**config.mk**
```make
export PLATFORM = ihp-sg13g2
export DESIGN_NAME = avalon2rcn_ordered
export DESIGN_NICKNAME = d
export VERILOG_FILES = /design/src/rtl/rcn_pkg.sv /design/src/rtl/rcn_seq_tracker.sv /design/src/rtl/avalon2rcn_ordered.sv
export SDC_FILE = /design/constraint.sdc
export NUM_CORES = 1
export LEC_CHECK = 0
export BUFFER_PORTS_ARGS = -buffer_cell sg13g2_buf_2
export CAP_MARGIN = 20
export CORE_MARGIN = 25
export CORE_UTILIZATION = 49
export DETAILED_ROUTE_END_ITERATION = 6
export HOLD_SLACK_MARGIN = 0.02
export PLACE_DENSITY = 0.89
export SETUP_SLACK_MARGIN = 0.4
export SYNTH_ARGS = -nofsm -noshare
export SYNTH_HDL_FRONTEND = slang
export SYNTH_HIERARCHICAL = 1
export SYNTH_SLANG_ARGS = --single-unit
```
**constraint.sdc**
```tcl
create_clock -name av_clk -period 2.17 [get_ports av_clk]
set_clock_uncertainty 0.15 [all_clocks]
set_input_delay 0.3255 -clock av_clk [delete_from_list [all_inputs] [get_ports av_clk]]
set_output_delay 0.3255 -clock av_clk [all_outputs]
set_load 0.01 [all_outputs]
```
**src/rtl/rcn_pkg.sv**
```systemverilog
// Shared rcn ring word layout and Avalon response codes for the ordered
// Avalon-to-rcn bridge.
package rcn_pkg;

    localparam int unsigned RCN_W       = 69;
    localparam int unsigned RCN_VALID   = 68;
    localparam int unsigned RCN_PEND    = 67;
    localparam int unsigned RCN_WR      = 66;
    localparam int unsigned RCN_ID_HI   = 65;
    localparam int unsigned RCN_ID_LO   = 60;
    localparam int unsigned RCN_MASK_HI = 59;
    localparam int unsigned RCN_MASK_LO = 56;
    localparam int unsigned RCN_ADDR_HI = 55;
    localparam int unsigned RCN_ADDR_LO = 34;
    localparam int unsigned RCN_SEQ_HI  = 33;
    localparam int unsigned RCN_SEQ_LO  = 32;
    localparam int unsigned RCN_DATA_HI = 31;
    localparam int unsigned RCN_DATA_LO = 0;

    localparam logic [1:0] AV_RESP_OKAY    = 2'b00;
    localparam logic [1:0] AV_RESP_TIMEOUT = 2'b11;

    typedef enum logic {
        DIR_RD = 1'b0,
        DIR_WR = 1'b1
    } rcn_dir_e;

    // A request leaves with valid and pending both set; the responder clears pending.
    function automatic logic [RCN_W-1:0] rcn_request(
        input logic        wr,
        input logic [5:0]  id,
        input logic [3:0]  mask,
        input logic [21:0] addr,
        input logic [1:0]  seq,
        input logic [31:0] data
    );
        return {1'b1, 1'b1, wr, id, mask, addr, seq, data};
    endfunction

    function automatic logic [7:0] sat_add8(
        input logic [7:0] base,
        input logic [1:0] inc
    );
        logic [8:0] sum;
        sum = {1'b0, base} + {7'd0, inc};
        return sum[8] ? 8'hFF : sum[7:0];
    endfunction

endpackage

```
**src/rtl/rcn_seq_tracker.sv**
```systemverilog
// Per-direction sequence tracker: issue/retire ids, abandon bitmap for
// timed-out slots and the oldest-transaction response timer.
module rcn_seq_tracker
    import rcn_pkg::*;
#(
    parameter int unsigned DEPTH   = 4,
    parameter logic [15:0] TIMEOUT = 16'd4096
) (
    input  logic       clk_i,
    input  logic       rst_i,
    input  logic       issue_i,
    input  logic       accept_i,
    input  logic       scrub_i,
    input  logic [1:0] scrub_seq_i,
    output logic [1:0] seq_o,
    output logic [1:0] wait_seq_o,
    output logic [3:0] abandoned_o,
    output logic       full_o,
    output logic       blocked_o,
    output logic       timeout_o,
    output logic       busy_o
);

    localparam logic [2:0]  DEPTH_L    = 3'(DEPTH);
    localparam logic [15:0] TIMER_LAST = TIMEOUT - 16'd1;

    logic [2:0]  next_id_q, next_id_d;
    logic [2:0]  wait_id_q, wait_id_d;
    logic [3:0]  abandoned_q, abandoned_d;
    logic [15:0] timer_q, timer_d;
    logic [2:0]  outstanding;

    assign outstanding = next_id_q - wait_id_q;

    assign seq_o       = next_id_q[1:0];
    assign wait_seq_o  = wait_id_q[1:0];
    assign abandoned_o = abandoned_q;
    assign full_o      = (outstanding >= DEPTH_L);
    assign blocked_o   = abandoned_q[next_id_q[1:0]];
    assign busy_o      = (outstanding != 3'd0) || (abandoned_q != 4'd0);

    // An accept in the same cycle retires the oldest slot, so it suppresses the timeout.
    assign timeout_o = (TIMEOUT != 16'd0) && (outstanding != 3'd0) && !accept_i &&
                       (timer_q == TIMER_LAST);

    always_comb begin
        next_id_d   = next_id_q;
        wait_id_d   = wait_id_q;
        abandoned_d = abandoned_q;
        timer_d     = timer_q;

        if (issue_i) begin
            next_id_d = next_id_q + 3'd1;
        end

        if (scrub_i) begin
            abandoned_d[scrub_seq_i] = 1'b0;
        end

        if (outstanding == 3'd0 || accept_i) begin
            timer_d = '0;
        end else if (timeout_o) begin
            timer_d = '0;
        end else begin
            timer_d = timer_q + 16'd1;
        end

        if (accept_i) begin
            wait_id_d = wait_id_q + 3'd1;
        end else if (timeout_o) begin
            wait_id_d                 = wait_id_q + 3'd1;
            abandoned_d[wait_id_q[1:0]] = 1'b1;
        end
    end

    always_ff @(posedge clk_i) begin
        if (rst_i) begin
            next_id_q   <= '0;
            wait_id_q   <= '0;
            abandoned_q <= '0;
            timer_q     <= '0;
        end else begin
            next_id_q   <= next_id_d;
            wait_id_q   <= wait_id_d;
            abandoned_q <= abandoned_d;
            timer_q     <= timer_d;
        end
    end

endmodule

```
**src/rtl/avalon2rcn_ordered.sv**
```systemverilog
// Avalon-MM slave to rcn ring master with up to 4 outstanding reads and
// writes, in-order completion, response timeouts and late-response scrubbing.
module avalon2rcn_ordered
    import rcn_pkg::*;
#(
    parameter logic [5:0]  MASTER_ID = 6'h3F,
    parameter int unsigned RD_DEPTH  = 4,
    parameter int unsigned WR_DEPTH  = 4,
    parameter logic [15:0] TIMEOUT   = 16'd4096,
    parameter logic [31:0] ERR_DATA  = 32'hDEADBEEF
) (
    input  logic        av_clk,
    input  logic        av_rst,
    output logic        av_waitrequest,
    input  logic [21:0] av_address,
    input  logic        av_write,
    input  logic        av_read,
    input  logic [3:0]  av_byteenable,
    input  logic [31:0] av_writedata,
    output logic [31:0] av_readdata,
    output logic        av_readdatavalid,
    output logic [1:0]  av_response,
    input  logic [68:0] rcn_in,
    output logic [68:0] rcn_out,
    output logic [7:0]  err_count,
    output logic        busy
);

    logic [68:0] rin_q;
    logic [68:0] rout_q, rout_d;
    logic        rdv_q, rdv_d;
    logic [31:0] rdata_q, rdata_d;
    logic [1:0]  resp_q, resp_d;
    logic [7:0]  err_q, err_d;

    logic [1:0] rd_seq, rd_wait_seq, wr_seq, wr_wait_seq;
    logic [3:0] rd_abandoned, wr_abandoned;
    logic       rd_full, rd_blocked, rd_timeout, rd_busy;
    logic       wr_full, wr_blocked, wr_timeout, wr_busy;

    logic       my_resp, rd_match, wr_match;
    logic [1:0] resp_seq;
    logic       accept_rd, accept_wr, scrub_rd, scrub_wr;
    logic       slot_free, req, dir_ok, issue, issue_rd, issue_wr;
    logic [1:0] req_seq;
    rcn_dir_e   dir;

    assign my_resp  = rin_q[RCN_VALID] && !rin_q[RCN_PEND] &&
                      (rin_q[RCN_ID_HI:RCN_ID_LO] == MASTER_ID);
    assign resp_seq = rin_q[RCN_SEQ_HI:RCN_SEQ_LO];
    assign rd_match = my_resp && !rin_q[RCN_WR];
    assign wr_match = my_resp &&  rin_q[RCN_WR];

    assign accept_rd = rd_match && (resp_seq == rd_wait_seq) && !rd_abandoned[resp_seq];
    assign accept_wr = wr_match && (resp_seq == wr_wait_seq) && !wr_abandoned[resp_seq];
    assign scrub_rd  = rd_match && rd_abandoned[resp_seq];
    assign scrub_wr  = wr_match && wr_abandoned[resp_seq];

    // Consumed responses free their ring slot for a new request this same cycle.
    assign slot_free = !rin_q[RCN_VALID] || accept_rd || accept_wr || scrub_rd || scrub_wr;

    assign req      = av_read || av_write;
    assign dir      = av_read ? DIR_RD : DIR_WR;
    assign dir_ok   = (dir == DIR_RD) ? (!rd_full && !rd_blocked) : (!wr_full && !wr_blocked);
    assign issue    = req && slot_free && dir_ok;
    assign issue_rd = issue && (dir == DIR_RD);
    assign issue_wr = issue && (dir == DIR_WR);
    assign req_seq  = (dir == DIR_RD) ? rd_seq : wr_seq;

    assign av_waitrequest = req && !issue;

    rcn_seq_tracker #(
        .DEPTH   (RD_DEPTH),
        .TIMEOUT (TIMEOUT)
    ) u_rd_trk (
        .clk_i       (av_clk),
        .rst_i       (av_rst),
        .issue_i     (issue_rd),
        .accept_i    (accept_rd),
        .scrub_i     (scrub_rd),
        .scrub_seq_i (resp_seq),
        .seq_o       (rd_seq),
        .wait_seq_o  (rd_wait_seq),
        .abandoned_o (rd_abandoned),
        .full_o      (rd_full),
        .blocked_o   (rd_blocked),
        .timeout_o   (rd_timeout),
        .busy_o      (rd_busy)
    );

    rcn_seq_tracker #(
        .DEPTH   (WR_DEPTH),
        .TIMEOUT (TIMEOUT)
    ) u_wr_trk (
        .clk_i       (av_clk),
        .rst_i       (av_rst),
        .issue_i     (issue_wr),
        .accept_i    (accept_wr),
        .scrub_i     (scrub_wr),
        .scrub_seq_i (resp_seq),
        .seq_o       (wr_seq),
        .wait_seq_o  (wr_wait_seq),
        .abandoned_o (wr_abandoned),
        .full_o      (wr_full),
        .blocked_o   (wr_blocked),
        .timeout_o   (wr_timeout),
        .busy_o      (wr_busy)
    );

    always_comb begin
        rout_d  = rin_q;
        rdv_d   = 1'b0;
        rdata_d = '0;
        resp_d  = AV_RESP_OKAY;

        if (issue) begin
            rout_d = rcn_request(av_write, MASTER_ID, av_byteenable, av_address,
                                 req_seq, av_writedata);
        end else if (accept_rd || accept_wr || scrub_rd || scrub_wr) begin
            rout_d = '0;
        end

        if (accept_rd) begin
            rdv_d   = 1'b1;
            rdata_d = rin_q[RCN_DATA_HI:RCN_DATA_LO];
        end else if (rd_timeout) begin
            rdv_d   = 1'b1;
            rdata_d = ERR_DATA;
            resp_d  = AV_RESP_TIMEOUT;
        end

        err_d = sat_add8(err_q, {1'b0, rd_timeout} + {1'b0, wr_timeout});
    end

    always_ff @(posedge av_clk) begin
        if (av_rst) begin
            rin_q   <= '0;
            rout_q  <= '0;
            rdv_q   <= 1'b0;
            rdata_q <= '0;
            resp_q  <= AV_RESP_OKAY;
            err_q   <= '0;
        end else begin
            rin_q   <= rcn_in;
            rout_q  <= rout_d;
            rdv_q   <= rdv_d;
            rdata_q <= rdata_d;
            resp_q  <= resp_d;
            err_q   <= err_d;
        end
    end

    assign rcn_out          = rout_q;
    assign av_readdatavalid = rdv_q;
    assign av_readdata      = rdata_q;
    assign av_response      = resp_q;
    assign err_count        = err_q;
    assign busy             = rd_busy || wr_busy;

endmodule

```
## Word-level counts from Yosys, hierarchy flattened

Cells that the tools add are included.
W data, S select, Z words.

| storage, ports and cells | value |
|---|---|
| flip-flop bits (word level) | 233 |
| input port bits | 131 |
| logic and storage cells | 139 |

| cells by class | value |
|---|---|
| $add $sub $neg | 10 |
| $lt $le $gt $ge | 10 |
| equal/unequal tests | 5 |
| muxes and demuxes | 35 |
| bitwise gates (word level) | 5 |
| reductions and logical operators | 60 |

Operators by type and width:

| operator | count |
|---|---|
| $mux W69 | 2 |
| $mux W32 | 2 |
| $add A16 B1 Y16 const B | 2 |
| $eq A16 B12 Y1 const B | 2 |
| $logic_and A1 B1 Y1 | 24 |
| $mux W4 | 6 |
| $lt A2 B3 Y1 const B | 5 |
| $logic_or A1 B1 Y1 | 13 |
| $add A3 B1 Y3 const B | 4 |
| $logic_not A1 Y1 | 12 |
| $mux W3 | 4 |
| $mux W1 | 11 |
| $add A8 B2 Y9 | 1 |
| $and A4 B4 Y4 | 2 |
| $bmux W1 S2 | 4 |
| $mux W8 | 1 |
| $or A4 B4 Y4 | 2 |
| $reduce_bool A4 Y1 | 2 |
| $demux W1 S2 | 3 |
| $eq A6 B6 Y1 const B | 1 |
| $ge A2 B1 Y1 const B | 3 |
| $ge A3 B3 Y1 const B | 2 |
| $logic_not A3 Y1 | 2 |
| $reduce_bool A3 Y1 | 2 |
| 8 further kinds | 13 |

## Depth between registers and ports, before layout

Gate-level depths: netlist of the first run.

| depth | value |
|---|---|
| word-level depth | 14 |
| gate-level depth with buffers | 17 |
| gate-level depth less buffers | 15 |

## By module

The synthesis of the first run kept the hierarchy.

Modules (own cells, without submodules):

| module | instances | cells each | area each (um2) | seq. area each (um2) |
|---|---|---|---|---|
| avalon2rcn_ordered | 1 | 630 | 12826.0 | 8818.0 |
| rcn_seq_tracker at u_rd_trk | 1 | 165 | 2690.8 | 1273.7 |
| rcn_seq_tracker at u_wr_trk | 1 | 158 | 2614.6 | 1273.7 |

## Least setup slack after synthesis of the first run

No wires, ideal clock.

| timing path | value |
|---|---|
| path kind | register to register |
| start point | register rin_q[32] |
| end point | register err_q[0], in the netlist err_count[0] |
| library setup time | 126 ps |
| arrival time | 2111 ps |
| path slack | -217 ps |
| stages on the path, launching flop included | 15 |
| buffers on the path | 2 |
| clock period less this slack | 2387 ps |
| cell sequence | dfrbpq_1 > buf_16 > mux4_1 > nor4_1 > nor4_1 > nor2b_1 > nand2b_1 > nor3_1 > o21ai_1 > nand2_1 > and4_1 > buf_1 > and3_1 > nand3_1 > a21oi_1 |

| on the way | value |
|---|---|
| word-level cells in the longest chain between the ends | 10 |

RTL lines:

| what | line | RTL |
|---|---|---|
| start: declaration | avalon2rcn_ordered.sv:29 | `logic [68:0] rin_q;` |
| start signal: assignment | avalon2rcn_ordered.sv:144 | `rin_q <= rcn_in;` |
| $bmux W1 S2 | avalon2rcn_ordered.sv:54 | `assign accept_rd = rd_match && (resp_seq == rd_wait_seq) && !rd_abandoned[resp_seq];` |
| $mux W1 (implied by the code) | avalon2rcn_ordered.sv:54 |  |
| $logic_not A1 Y1 | avalon2rcn_ordered.sv:54 |  |
| $logic_and A1 B1 Y1 * | avalon2rcn_ordered.sv:54 |  |
| via accept_rd | avalon2rcn_ordered.sv:43 | `logic accept_rd, accept_wr, scrub_rd, scrub_wr;` |
| $logic_not A1 Y1 * | rcn_seq_tracker.sv:43 | `assign timeout_o = (TIMEOUT != 16'd0) && (outstanding != 3'd0) && !accept_i &&` |
| $logic_and A1 B1 Y1 * (2 in a row) | rcn_seq_tracker.sv:43 |  |
| via rd_timeout | avalon2rcn_ordered.sv:38 | `logic rd_full, rd_blocked, rd_timeout, rd_busy;` |
| $add A1 B1 Y2 * | avalon2rcn_ordered.sv:132 | `err_d = sat_add8(err_q, {1'b0, rd_timeout} + {1'b0, wr_timeout});` |
| $add A8 B2 Y9 * | rcn_pkg.sv:45 | `sum = {1'b0, base} + {7'd0, inc};` |
| $mux W8 * | rcn_pkg.sv:46 | `return sum[8] ? 8'hFF : sum[7:0];` |
| end signal: assignment | avalon2rcn_ordered.sv:149 | `err_q <= err_d;` |
| end: declaration | avalon2rcn_ordered.sv:34 | `logic [7:0] err_q, err_d;` |

The timed path passes the listed nets; every way through them passes the cells marked *. The select of a mux whose other input is x is not followed.
A chain may end at the register's enable or synchronous reset.

## Worst setup path after layout of the first run

| timing path | value |
|---|---|
| start point | register u_wr_trk.abandoned_q[2], in the netlist u_wr_trk/abandoned_o[2] |
| end point | register u_wr_trk.abandoned_q[3], in the netlist u_wr_trk/abandoned_o[3] |

| on the way | value |
|---|---|
| word-level cells in the longest chain between the ends | 9 |

RTL lines:

| what | line | RTL |
|---|---|---|
| start: declaration | rcn_seq_tracker.sv:29 | `logic [3:0] abandoned_q, abandoned_d;` |
| start signal: assignment | rcn_seq_tracker.sv:85 | `abandoned_q <= abandoned_d;` |
| $bmux W1 S2 * | avalon2rcn_ordered.sv:55 | `assign accept_wr = wr_match && (resp_seq == wr_wait_seq) && !wr_abandoned[resp_seq];` |
| $mux W1 (implied by the code) * | avalon2rcn_ordered.sv:55 |  |
| $logic_not A1 Y1 * | avalon2rcn_ordered.sv:55 |  |
| $logic_and A1 B1 Y1 * | avalon2rcn_ordered.sv:55 |  |
| via accept_wr | avalon2rcn_ordered.sv:43 |  |
| $logic_not A1 Y1 | rcn_seq_tracker.sv:43 |  |
| $logic_and A1 B1 Y1 (2 in a row) | rcn_seq_tracker.sv:43 |  |
| $mux W4 | rcn_seq_tracker.sv:70 | `end else if (timeout_o) begin` |
| $mux W4 * | rcn_seq_tracker.sv:68 | `if (accept_i) begin` |

Marks and branches as above.

==> results of run 1 <==
[placed cells by master, fill, tap and decap left out, types with 43 or more instances in the layout]
master,count
sg13g2_dlygate4sd3_1,53
sg13g2_buf_16,48
sg13g2_o21ai_1,87
sg13g2_tiehi,232
sg13g2_nor2b_1,74
sg13g2_buf_2,268
sg13g2_nand2_1,115
sg13g2_buf_8,45
sg13g2_dfrbpq_1,219
sg13g2_inv_1,84
sg13g2_nor2_1,43
sg13g2_buf_1,99
[final timing paths]
check | end | cells past startpoint | slack (ps) | startpoint
worst max-delay path | u_wr_trk/abandoned_o[3] | 20 | -60 | u_wr_trk/abandoned_o[2]
worst min-delay path | rin_q[31] | 2 | 40 | rcn_in[31]
worst max register to register | u_wr_trk/abandoned_o[3] | 20 | -60 | u_wr_trk/abandoned_o[2]
worst min register to register | rcn_out[50] | 2 | 120 | rin_q[50]
[cell type report]
cell class              count  share of cell area (%)
clock buffers              41                    6.23
multi-input cells         570                    21.8
repair buffers            475                    21.1
inverters                  90                    1.89
tie cells                 232                    6.31
flip-flops and latches    232                    42.7
[cell families (layout without fill, tap and decap cells)]
| logic type | count (synthesis) | in the layout | synth area share [%] |
|---|---|---|---|
| flip-flops | 232 | 232 | 62.7 |
| buffers and inverters | 148 | 606 | 7.02 |
| XOR/XNOR | 47 | 47 | 3.76 |
| other | 3 | 232 | 0.120 |
| multiplexers | 6 | 6 | 0.931 |
| AO/OA/AOI/OAI | 135 | 135 | 6.99 |
| AND/OR/NAND/NOR | 382 | 382 | 18.5 |
[per-stage QoR]
stage / instance area (µm²) / hold WS (ps)
final: 26700 / 41.7
after global routing: 26700 / 18.9
after CTS: 24900 / 20.0
after detailed placement: 21900 / 109
after global placement: 21900 / 105
after floorplan: 19900 / 102
[per-layer routing]
| metal | part of all wire (%) | global-route usage, % |
|---|---|---|
| Metal5 | 0.25 | 0 |
| Metal4 | 11 | 1.26 |
| Metal3 | 35 | 13.3 |
| Metal2 | 53 | 28.1 |
[sequential cells by signal, summed over array words and instances (netlist names), 4 cells and up]
name and flops:
u_rd_trk/abandoned_o 4, rcn_out 69, av_readdata 32, u_wr_trk/abandoned_o 4, err_count 8, u_wr_trk/timer_q 16
u_rd_trk/timer_q 16, rin_q 69
[critical path: stages (launching register included)]
cell and delay, ps:
sg13g2_dfrbpq_1 240, sg13g2_mux2_1 150, sg13g2_nor3_2 50, sg13g2_or2_1 130, sg13g2_nand2_2 60, sg13g2_inv_2 40
sg13g2_nor4_2 130, sg13g2_nor2b_2 150, sg13g2_nand3_1 130, sg13g2_buf_1 110, sg13g2_buf_1 60, sg13g2_buf_1 60
sg13g2_buf_1 60, sg13g2_buf_1 60, sg13g2_buf_1 60, sg13g2_buf_1 70, sg13g2_buf_1 70, sg13g2_buf_1 70
sg13g2_buf_2 80, sg13g2_o21ai_1 80, sg13g2_and2_1 100
[where the power goes]
| part | internal, mW | switching (mW) |
|---|---|---|
| registers | 6.35 | 0.173 |
| clock network | 2.44 | 1.35 |
| logic | 1.06 | 1.03 |
[repair_timing]
item / CTS / global route
setup buffers: 66 / 39
cloned: 0 / 0
pin swaps: 32 / 55
setup endpoints to repair: 121 / 152
hold buffers: 18 / 35
endpoints found under the hold margin: 18 / 35
gates resized for setup: 87 / 121
==> impl_metrics.prom, run 1 <==
# TYPE chip_impl_metric gauge
chip_impl_info{name="run_status",value="complete, but fails checks"} 1
chip_impl_info{name="violations_in_the_final_reports",value="negative setup slack"} 1
chip_impl_metric{name="report.final.setup_viol",unit=""} 9
chip_impl_metric{name="global_route.usage.total",unit="%"} 10.2
chip_impl_info{name="synth_commonest_cells",value="232 x sg13g2_dfrbpq_1, 127 x sg13g2_nand2_1, 87 x sg13g2_inv_1, 87 x sg13g2_o21ai_1, 77 x sg13g2_nor2b_1"} 1
chip_impl_metric{name="max-clock-path-buffers",unit=""} 3
chip_impl_metric{name="dieWidth",unit="µm"} 242
chip_impl_metric{name="fin_tns_setup",unit="ps"} -369
chip_impl_metric{name="placed_instances",unit=""} 1441
chip_impl_metric{name="antenna_cells_inserted",unit=""} 0
chip_impl_metric{name="cap_viol_max_count",unit=""} 0
chip_impl_metric{name="final.setup.worst_slack",unit="ps"} -59.6
chip_impl_metric{name="final_max_slew_viol_count",unit=""} 0
chip_impl_metric{name="dpl.hpwl",unit="µm"} 30900
chip_impl_metric{name="worstPathMaxFanout",unit=""} 4
chip_impl_info{name="critPathLaunchType",value="flop"} 1
chip_impl_metric{name="vias",unit=""} 9852
chip_impl_metric{name="std_cell_rows",unit=""} 50
chip_impl_metric{name="grt_first_pass_wirelength",unit="µm"} 66900
chip_impl_metric{name="power",unit="mW"} 12.4
chip_impl_info{name="crit_type",value="reg -> reg"} 1
chip_impl_metric{name="final_hold_viol_count",unit=""} 0
chip_impl_metric{name="post_synth.cell_area_avg",unit="µm²"} 19.0
chip_impl_metric{name="totalWireLength",unit="µm"} 56700
chip_impl_metric{name="utilization",unit="%"} 73.7
chip_impl_metric{name="synth_seq_cells",unit=""} 232
chip_impl_metric{name="initial_core_utilization",unit="%"} 50.1
chip_impl_info{name="synth.most_common_cell",value="sg13g2_dfrbpq_1"} 1
chip_impl_metric{name="static-leakage-power",unit="nW"} 872
chip_impl_info{name="ctsRootBufferMaster",value="sg13g2_buf_8"} 1
chip_impl_metric{name="dr.first_iter.drc_count",unit=""} 1164
chip_impl_metric{name="stdcell_count",unit=""} 1640
chip_impl_info{name="synthFlopType",value="sg13g2_dfrbpq_1"} 1
chip_impl_metric{name="area_occupied_by_multi_input_gates",unit="µm²"} 5820
chip_impl_metric{name="nFillCells",unit=""} 1242
chip_impl_metric{name="floorplan.die.height",unit="µm"} 242
chip_impl_metric{name="number_of_max_fanout_violations_in_the_final_report",unit=""} 0
chip_impl_metric{name="slew_headroom",unit="%"} 86.0
chip_impl_metric{name="core-area",unit="µm²"} 36200
chip_impl_info{name="synth.largest_area_cell",value="sg13g2_dfrbpq_1"} 1
chip_impl_metric{name="route.antenna.remaining_nets",unit=""} 0
chip_impl_metric{name="detail_route.drc_violations",unit=""} 0
chip_impl_metric{name="numPortBuffers",unit=""} 244
chip_impl_metric{name="synthDistinctLibCells",unit=""} 41
chip_impl_metric{name="cp_data_required_time",unit="ps"} 2200
chip_impl_metric{name="yosys_warnings",unit=""} 5
chip_impl_info{name="ys_top_cells_by_area",value="sg13g2_dfrbpq_1 63%, sg13g2_nand2_1 5.1%, sg13g2_o21ai_1 4.4%, sg13g2_nor2b_1 3.9%, sg13g2_inv_1 2.6%"} 1
chip_impl_metric{name="p_per_area",unit="nW/µm²"} 465
chip_impl_metric{name="synth_top_cell_area_share",unit="%"} 62.7
chip_impl_metric{name="clkSlewWorstSetupHoldPaths",unit="ps"} 30
chip_impl_metric{name="max_slew.worst_pin.slew",unit="ps"} 351
chip_impl_info{name="hp-class",value="in -> reg"} 1
chip_impl_metric{name="number_of_global_route_vias_before_repair",unit=""} 8533
chip_impl_metric{name="worst_skew_pair.late_latency",unit="ps"} 300
chip_impl_metric{name="layout.area.seq",unit="µm²"} 11400
chip_impl_metric{name="cts_sinks",unit=""} 232
chip_impl_metric{name="metal4RoutedLength",unit="µm"} 6430
chip_impl_metric{name="vdd.ir_drop.worst",unit="mV"} 12.6
chip_impl_metric{name="grt-ovfl-total",unit=""} 0
chip_impl_metric{name="ios",unit=""} 245
chip_impl_metric{name="metal3WireLength",unit="µm"} 20100
chip_impl_metric{name="detail_route.wirelength.metal2",unit="µm"} 30000
chip_impl_metric{name="max_clock_freq",unit="GHz"} 0.449
chip_impl_metric{name="netlist_area",unit="µm²"} 18100
chip_impl_metric{name="antenna_violations_before_repair",unit=""} 0
chip_impl_metric{name="detailedPlace.worstSlack",unit="ps"} -113
chip_impl_metric{name="min_period",unit="ps"} 2230
chip_impl_metric{name="finalNetCount",unit=""} 1770
chip_impl_metric{name="layout-area-overhead-vs-synth",unit="%"} 47.2
chip_impl_metric{name="grt_start_max_net_pins",unit=""} 9
chip_impl_metric{name="fp.dieArea",unit="µm²"} 58700
chip_impl_info{name="tritoncts",value="built"} 1
chip_impl_metric{name="gp_congestion",unit=""} 0.620
chip_impl_metric{name="yosysSeqAreaShare",unit="%"} 62.7
chip_impl_metric{name="htreeDepth",unit=""} 3
chip_impl_info{name="crit_path_end_kind",value="flop"} 1
chip_impl_metric{name="wl_per_cell",unit="µm"} 34.6
chip_impl_metric{name="vias_per_cell",unit=""} 6.01
chip_impl_metric{name="fin_crit_sh",unit="%"} 103
chip_impl_metric{name="cts-buffers-inserted",unit=""} 38
chip_impl_metric{name="detail_route.first_pass.iterations",unit=""} 5
chip_impl_metric{name="final_layout_size_suffix_gt1_share",unit="%"} 28.6
chip_impl_info{name="grt_setup_unrepaired",value="true"} 1
chip_impl_metric{name="tapCellCount",unit=""} 0
chip_impl_metric{name="syn_inst",unit=""} 953
chip_impl_metric{name="worst-endpoint-arrival",unit="ps"} 2260
Note: power is estimated with default switching activity, not from simulation.
==> run 2, diff against run 1 <==
--- a/config.mk
+++ b/config.mk
@@ -7,7 +7,6 @@
 export LEC_CHECK = 0
 export BUFFER_PORTS_ARGS = -buffer_cell sg13g2_buf_2
 export CAP_MARGIN = 20
-export CORE_MARGIN = 25
 export CORE_UTILIZATION = 49
 export DETAILED_ROUTE_END_ITERATION = 6
 export HOLD_SLACK_MARGIN = 0.02
==> run 2 against run 1 <==
The run now ends clean. Sequential share of layout area rose by 2.9 points. Total power down 3.7%. Core utilization is 4.9 points lower. Setup slack better by 110 ps. Critical path type is now reg -> out. Flip-flop and latch count stayed put.
==> impl_metrics.prom, run 2 (synthesis results as in run 1) <==
# TYPE chip_impl_metric gauge
chip_impl_metric{name="grt_first_pass_wirelength",unit="µm"} 59200
chip_impl_metric{name="number_of_global_route_vias_before_repair",unit=""} 7949
chip_impl_metric{name="p_per_area",unit="nW/µm²"} 479
chip_impl_metric{name="totalWireLength",unit="µm"} 45400
chip_impl_metric{name="initial_core_utilization",unit="%"} 50.0
chip_impl_metric{name="cap_viol_max_count",unit=""} 0
chip_impl_metric{name="vdd.ir_drop.worst",unit="mV"} 10.0
chip_impl_metric{name="core-area",unit="µm²"} 36300
chip_impl_metric{name="dieWidth",unit="µm"} 227
chip_impl_metric{name="number_of_max_fanout_violations_in_the_final_report",unit=""} 0
chip_impl_metric{name="wl_per_cell",unit="µm"} 28.9
chip_impl_metric{name="std_cell_rows",unit=""} 50
chip_impl_info{name="tritoncts",value="built"} 1
chip_impl_metric{name="report.final.setup_viol",unit=""} 0
chip_impl_metric{name="timing.critical_path.buf_inv",unit=""} 4
chip_impl_metric{name="min_period",unit="ps"} 2120
chip_impl_metric{name="worstPathMaxFanout",unit=""} 6
chip_impl_metric{name="static-leakage-power",unit="nW"} 926
chip_impl_info{name="critical-path-top-delay-family",value="buffers and inverters"} 1
chip_impl_info{name="crit_path_end_kind",value="output pin"} 1
chip_impl_info{name="crit_type",value="reg -> out"} 1
chip_impl_metric{name="r2r.worst_path.cells",unit=""} 15
chip_impl_metric{name="cp_data_required_time",unit="ps"} 1690
chip_impl_info{name="final_common_cell",value="sg13g2_buf_2"} 1
chip_impl_info{name="run_status",value="finished clean"} 1
chip_impl_metric{name="critical_path.max_stage_delay",unit="ps"} 280
chip_impl_metric{name="dpl.hpwl",unit="µm"} 28800
chip_impl_metric{name="max-clock-path-buffers",unit=""} 3
chip_impl_metric{name="floorplan.die.height",unit="µm"} 227
chip_impl_metric{name="layout-area-overhead-vs-synth",unit="%"} 37.8
chip_impl_info{name="r2r-end",value="err_count[3]"} 1
chip_impl_info{name="ctsRootBufferMaster",value="sg13g2_buf_8"} 1
chip_impl_metric{name="detail_route.drc_violations",unit=""} 0
chip_impl_metric{name="timing.critical_path.depth",unit=""} 9
chip_impl_metric{name="antenna_cells_inserted",unit=""} 0
chip_impl_info{name="critPathLaunchType",value="flop"} 1
chip_impl_metric{name="fp.dieArea",unit="µm²"} 51700
chip_impl_metric{name="worst_skew_pair.late_latency",unit="ps"} 290
chip_impl_info{name="hp-class",value="in -> reg"} 1
chip_impl_metric{name="global_route.usage.total",unit="%"} 9.94
chip_impl_metric{name="hold_slack",unit="ps"} 43.7
chip_impl_metric{name="antenna_violations_before_repair",unit=""} 0
chip_impl_metric{name="detail_route.first_pass.iterations",unit=""} 5
chip_impl_metric{name="grt_start_max_net_pins",unit=""} 9
chip_impl_metric{name="timing.reg2reg.setup_slack",unit="ps"} 90
chip_impl_metric{name="finalNetCount",unit=""} 1700
chip_impl_metric{name="dr.first_iter.drc_count",unit=""} 747
chip_impl_metric{name="power",unit="mW"} 12.0
chip_impl_metric{name="final_hold_viol_count",unit=""} 0
chip_impl_info{name="cp_cell_sequence",value="mux4_1, buf_1, inv_2, nand3_1, a221oi_1, buf_2, nor2_2, a21oi_2, buf_2"} 1
chip_impl_info{name="crit_path_start",value="rin_q[32]"} 1
chip_impl_metric{name="final_layout_size_suffix_gt1_share",unit="%"} 25.2
chip_impl_metric{name="vias_per_cell",unit=""} 5.64
chip_impl_info{name="critical_path.most_common_cell",value="sg13g2_buf_2"} 1
chip_impl_metric{name="clkSlewWorstSetupHoldPaths",unit="ps"} 30
chip_impl_metric{name="tapCellCount",unit=""} 0
chip_impl_info{name="layout_common_cells",value="270 x sg13g2_buf_2, 232 x sg13g2_tiehi, 222 x sg13g2_dfrbpq_1"} 1
chip_impl_metric{name="htreeDepth",unit=""} 3
chip_impl_metric{name="vias",unit=""} 8850
chip_impl_metric{name="slew_headroom",unit="%"} 87.6
chip_impl_info{name="reg_to_reg_critical_path_startpoint",value="u_wr_trk/abandoned_o[3]"} 1
chip_impl_metric{name="ios",unit=""} 245
chip_impl_metric{name="cts_sinks",unit=""} 232
chip_impl_metric{name="cts-buffers-inserted",unit=""} 38
chip_impl_metric{name="max_clock_freq",unit="GHz"} 0.472
chip_impl_metric{name="grt-ovfl-total",unit=""} 0
chip_impl_metric{name="holdPathStages",unit=""} 2
chip_impl_metric{name="route.antenna.remaining_nets",unit=""} 0
chip_impl_metric{name="fin_crit_sh",unit="%"} 97.5
chip_impl_info{name="crit_slowest_cell",value="sg13g2_mux4_1"} 1
chip_impl_metric{name="gp_congestion",unit=""} 0.480
chip_impl_metric{name="numPortBuffers",unit=""} 244
chip_impl_info{name="grt_setup_unrepaired",value="true"} 1
chip_impl_metric{name="max_slew.worst_pin.slew",unit="ps"} 312
chip_impl_info{name="crit_end",value="av_waitrequest"} 1
chip_impl_metric{name="final_max_slew_viol_count",unit=""} 0
chip_impl_metric{name="worst-endpoint-arrival",unit="ps"} 1640
run 2: changes by cell type in the layout (fill, tap and decap cells not counted), moves of 4 or more:
| cell | change |
|---|---|
| sg13g2_buf_1 | -9 |
| sg13g2_a21oi_1 | +28 |
| sg13g2_nand2_2 | -6 |
| sg13g2_a21oi_2 | -28 |
| sg13g2_buf_16 | -9 |
| sg13g2_buf_8 | -23 |
| sg13g2_nand2_1 | +6 |
| sg13g2_nor3_1 | +4 |
| sg13g2_nor3_2 | -4 |
| sg13g2_dlygate4sd3_1 | -31 |
run 2: per-stage QoR:
step                std cells  cell area [µm²]  TNS [ps]  worst slack (ps)  utilization [%]
floorplan                1182            19900         0              1.38                -
global placement         1445            21900         0              63.8             60.4
detailed placement       1445            21900     -36.4             -20.0             60.4
CTS                      1527            24000         0               164             66.3
global route             1570            25000      -102             -36.3             68.8
finish                   1570            25000         0              53.3             68.8
run 2: worst min-delay path by stage:
stage                           from          end  slack [ps]
after floorplan            rin_q[58]  rcn_out[58]         100
after global placement     rin_q[47]  rcn_out[47]         110
after detailed placement   rin_q[55]  rcn_out[55]         110
after CTS                 rcn_in[52]    rin_q[52]          20
after global routing      rcn_in[29]    rin_q[29]          20
final                     rcn_in[29]    rin_q[29]          40
run 2: final cells by class:
class	count	area, µm²
clock buffers	41	1660
flip-flops and latches	232	11400
inverters	90	499
repair buffers	405	4130
multi-input cells	570	5620
fillers	1447	11300
tie cells	232	1680
run 2: metal layers:
metal | vias to the layer above | global-route usage, % | wire length (µm)
Metal1 | 4271 | - | -
Metal2 | 4058 | 27.8 | 24700
Metal4 | 8 | 0.491 | 4120
Metal3 | 513 | 13.1 | 16500
Metal5 | - | 0 | 29
run 2: power by group:
group          switching, mW  internal, mW
clock network           1.25          2.44
registers              0.166          6.35
logic                  0.899         0.846
run 2: what timing repair did:
action | CTS | global route
gates cloned | 0 | 0
setup buffers | 39 | 23
hold buffers | 2 | 20
resized for setup | 31 | 64
endpoints found under the hold margin | 2 | 20
pin swaps | 17 | 32
endpoints found under the setup margin | 119 | 144
==> run 3, diff against run 2 <==
--- a/config.mk
+++ b/config.mk
@@ -14,5 +14,4 @@
 export SETUP_SLACK_MARGIN = 0.4
 export SYNTH_ARGS = -nofsm -noshare
 export SYNTH_HDL_FRONTEND = slang
-export SYNTH_HIERARCHICAL = 1
 export SYNTH_SLANG_ARGS = --single-unit
==> run 3 against run 2 <==
Via count is 5.7% lower. Clock power hardly changed. Wire length is 5.7% lower. Worst hold slack better by 0.96 ps. Sequential power is 7.8% lower. Final cell count is 0.32% lower. Setup slack better by 220 ps. Synthesized cell count is 0.42% lower. Total power is 13% lower. Sequential share of layout area is 0.55 points lower. Largest cell class unchanged.
==> impl_metrics.prom, run 3 <==
# TYPE chip_impl_metric gauge
chip_impl_info{name="ys_top_cells_by_area",value="sg13g2_dfrbpq_1 63%, sg13g2_a21oi_1 5.2%, sg13g2_nor2b_1 3.8%, sg13g2_nand2_1 3.6%, sg13g2_or2_1 3.3%"} 1
chip_impl_metric{name="cp_data_required_time",unit="ps"} 2180
chip_impl_metric{name="numPortBuffers",unit=""} 244
chip_impl_metric{name="static-leakage-power",unit="nW"} 892
chip_impl_info{name="grt_setup_unrepaired",value="true"} 1
chip_impl_metric{name="dpl.hpwl",unit="µm"} 29300
chip_impl_metric{name="grt_start_max_net_pins",unit=""} 9
chip_impl_metric{name="yosys_warnings",unit=""} 1
chip_impl_metric{name="fp.dieArea",unit="µm²"} 51400
chip_impl_info{name="crit_type",value="reg -> reg"} 1
chip_impl_metric{name="cts-buffers-inserted",unit=""} 38
chip_impl_info{name="run_status",value="finished clean"} 1
chip_impl_metric{name="antenna_violations_before_repair",unit=""} 0
chip_impl_metric{name="dr.first_iter.drc_count",unit=""} 665
chip_impl_info{name="gr-max-usage-layer",value="Metal2"} 1
chip_impl_metric{name="layout.area.seq",unit="µm²"} 11400
chip_impl_metric{name="fin_tns_setup",unit="ps"} 0
chip_impl_metric{name="antenna_cells_inserted",unit=""} 0
chip_impl_metric{name="number_of_global_route_vias_before_repair",unit=""} 7832
chip_impl_metric{name="vias",unit=""} 8347
chip_impl_metric{name="dieWidth",unit="µm"} 227
chip_impl_metric{name="layout-area-overhead-vs-synth",unit="%"} 40.6
chip_impl_metric{name="core-area",unit="µm²"} 36100
chip_impl_metric{name="placed_instances",unit=""} 1426
chip_impl_metric{name="cts_sinks",unit=""} 232
chip_impl_metric{name="synthDistinctLibCells",unit=""} 36
chip_impl_info{name="synth.largest_area_cell",value="sg13g2_dfrbpq_1"} 1
chip_impl_metric{name="global_route.usage.total",unit="%"} 9.80
chip_impl_metric{name="detail_route.drc_violations",unit=""} 0
chip_impl_metric{name="initial_core_utilization",unit="%"} 49.8
chip_impl_metric{name="totalWireLength",unit="µm"} 42800
chip_impl_info{name="hp-class",value="in -> reg"} 1
chip_impl_metric{name="final_layout_size_suffix_gt1_share",unit="%"} 25.4
chip_impl_metric{name="vias_per_cell",unit=""} 5.33
chip_impl_info{name="critPathLaunchType",value="flop"} 1
chip_impl_metric{name="grt_use_metal3",unit="%"} 14.1
chip_impl_metric{name="ios",unit=""} 245
chip_impl_metric{name="nFillCells",unit=""} 1479
chip_impl_info{name="tritoncts",value="built"} 1
chip_impl_metric{name="holdPathStages",unit=""} 2
chip_impl_metric{name="yosysSeqAreaShare",unit="%"} 63.2
chip_impl_metric{name="final_max_slew_viol_count",unit=""} 0
chip_impl_metric{name="tapCellCount",unit=""} 0
chip_impl_metric{name="grt_first_pass_wirelength",unit="µm"} 57500
chip_impl_metric{name="grt-ovfl-total",unit=""} 0
chip_impl_metric{name="slew_headroom",unit="%"} 90.1
chip_impl_metric{name="number_of_max_fanout_violations_in_the_final_report",unit=""} 0
chip_impl_metric{name="vdd.ir_drop.worst",unit="mV"} 6.24
chip_impl_info{name="final_common_cell",value="sg13g2_buf_2"} 1
chip_impl_info{name="crit_path_end_kind",value="flop"} 1
chip_impl_metric{name="globalRoutemetal2Util",unit="%"} 25.7
chip_impl_metric{name="gp_congestion",unit=""} 0.580
chip_impl_metric{name="report.final.setup_viol",unit=""} 0
chip_impl_metric{name="netlist_area",unit="µm²"} 18000
chip_impl_metric{name="max_slew.worst_pin.slew",unit="ps"} 248
chip_impl_metric{name="area_occupied_by_multi_input_gates",unit="µm²"} 5820
chip_impl_metric{name="p_per_area",unit="nW/µm²"} 410
chip_impl_metric{name="clkSlewWorstSetupHoldPaths",unit="ps"} 20
chip_impl_metric{name="fin_crit_sh",unit="%"} 87.5
chip_impl_metric{name="stdcell_count",unit=""} 1565
chip_impl_metric{name="max-clock-path-buffers",unit=""} 3
chip_impl_metric{name="r2r.worst_path.cells",unit=""} 10
chip_impl_info{name="ctsRootBufferMaster",value="sg13g2_buf_8"} 1
chip_impl_metric{name="post_synth.cell_area_avg",unit="µm²"} 19.0
chip_impl_metric{name="syn_inst",unit=""} 949
chip_impl_metric{name="final_hold_viol_count",unit=""} 0
chip_impl_info{name="synth.most_common_cell",value="sg13g2_dfrbpq_1"} 1
chip_impl_metric{name="floorplan.die.height",unit="µm"} 227
chip_impl_metric{name="globalRoutemetal4Util",unit="%"} 0.777
chip_impl_metric{name="htreeDepth",unit=""} 3
chip_impl_metric{name="worstPathMaxFanout",unit=""} 5
chip_impl_metric{name="synth_top_cell_area_share",unit="%"} 63.2
chip_impl_metric{name="worst-endpoint-arrival",unit="ps"} 1910
chip_impl_metric{name="max_clock_freq",unit="GHz"} 0.527
chip_impl_info{name="layout_common_cells",value="257 x sg13g2_buf_2, 232 x sg13g2_tiehi, 221 x sg13g2_dfrbpq_1"} 1
chip_impl_metric{name="finalNetCount",unit=""} 1695
chip_impl_info{name="synthFlopType",value="sg13g2_dfrbpq_1"} 1
chip_impl_metric{name="std_cell_rows",unit=""} 50
chip_impl_metric{name="detail_route.first_pass.iterations",unit=""} 4
chip_impl_info{name="synth_commonest_cells",value="232 x sg13g2_dfrbpq_1, 103 x sg13g2_a21oi_1, 89 x sg13g2_nand2_1"} 1
chip_impl_metric{name="cap_viol_max_count",unit=""} 0
chip_impl_metric{name="worst_skew_pair.late_latency",unit="ps"} 290
chip_impl_metric{name="route.antenna.remaining_nets",unit=""} 0
chip_impl_metric{name="min_period",unit="ps"} 1900
chip_impl_metric{name="synth_seq_cells",unit=""} 232
chip_impl_metric{name="power",unit="mW"} 10.4
chip_impl_metric{name="wl_per_cell",unit="µm"} 27.3
## run 3: final timing paths
| kind | slack [ps] | start | to |
|---|---|---|---|
| hold / removal | 40 | rcn_in[8] | rin_q[8] |
| setup / recovery | 270 | u_wr_trk.next_id_q[0] | rcn_out[33] |
| setup reg to reg | 270 | u_wr_trk.next_id_q[0] | rcn_out[33] |
| hold reg to reg | 120 | rin_q[17] | av_readdata[17] |
## run 3: cell type report
class	count	share of cell area, %
clock buffers	41	6.58
flip-flops and latches	232	45.0
repair buffers	410	17.0
inverters	79	1.70
multi-input cells	571	23.0
tie cells	232	6.66
## run 3: cell families after synthesis
group	after synthesis	share of synthesized area (%)
compound gates	129	6.77
xor+xnor	52	4.20
buf+inv	145	6.03
flops	232	63.2
mux	4	0.847
other cells	1	0.0403
simple gates	386	18.9
## run 3: per-layer routing
layer | routed length [µm] | vias to the layer above
Metal1 | - | 4237
Metal2 | 24100 | 3793
Metal3 | 16100 | 313
Metal4 | 2570 | 4
Metal5 | 4 | -
## run 3: worst max-delay path, stage by stage, from the launching register on
cell and delay (ps):
sg13g2_dfrbpq_2 230, sg13g2_mux4_1 310, sg13g2_nor3_2 160, sg13g2_a22oi_1 110, sg13g2_buf_1 100, sg13g2_buf_4 70
sg13g2_o21ai_1 180, sg13g2_buf_4 200, sg13g2_buf_8 90, sg13g2_or2_1 110, sg13g2_a21oi_1 70
## run 3: repair_timing
action | 4_1_cts | 5_1_grt
hold buffers | 8 | 37
setup endpoints to repair | 98 | 129
pin swaps | 5 | 22
setup buffers | 16 | 37
hold endpoints to repair | 8 | 37
resized for setup | 32 | 108
## run 3: metrics by stage
stage	setup WS [ps]	area [µm²]	hold slack [ps]	util, %
final	272	25300	44.6	70.0
after floorplan	459	19700	106	-
after global routing	182	25300	19.1	70.0
after CTS	320	23800	20.0	65.8
after detailed placement	260	21700	118	60.2
after global placement	348	21700	123	60.2
## run 3: report_power, final
part	switching (mW)	internal, mW
clock	1.25	2.44
combinational	0.339	0.335
sequential	0.0428	5.96
total	1.63	8.74
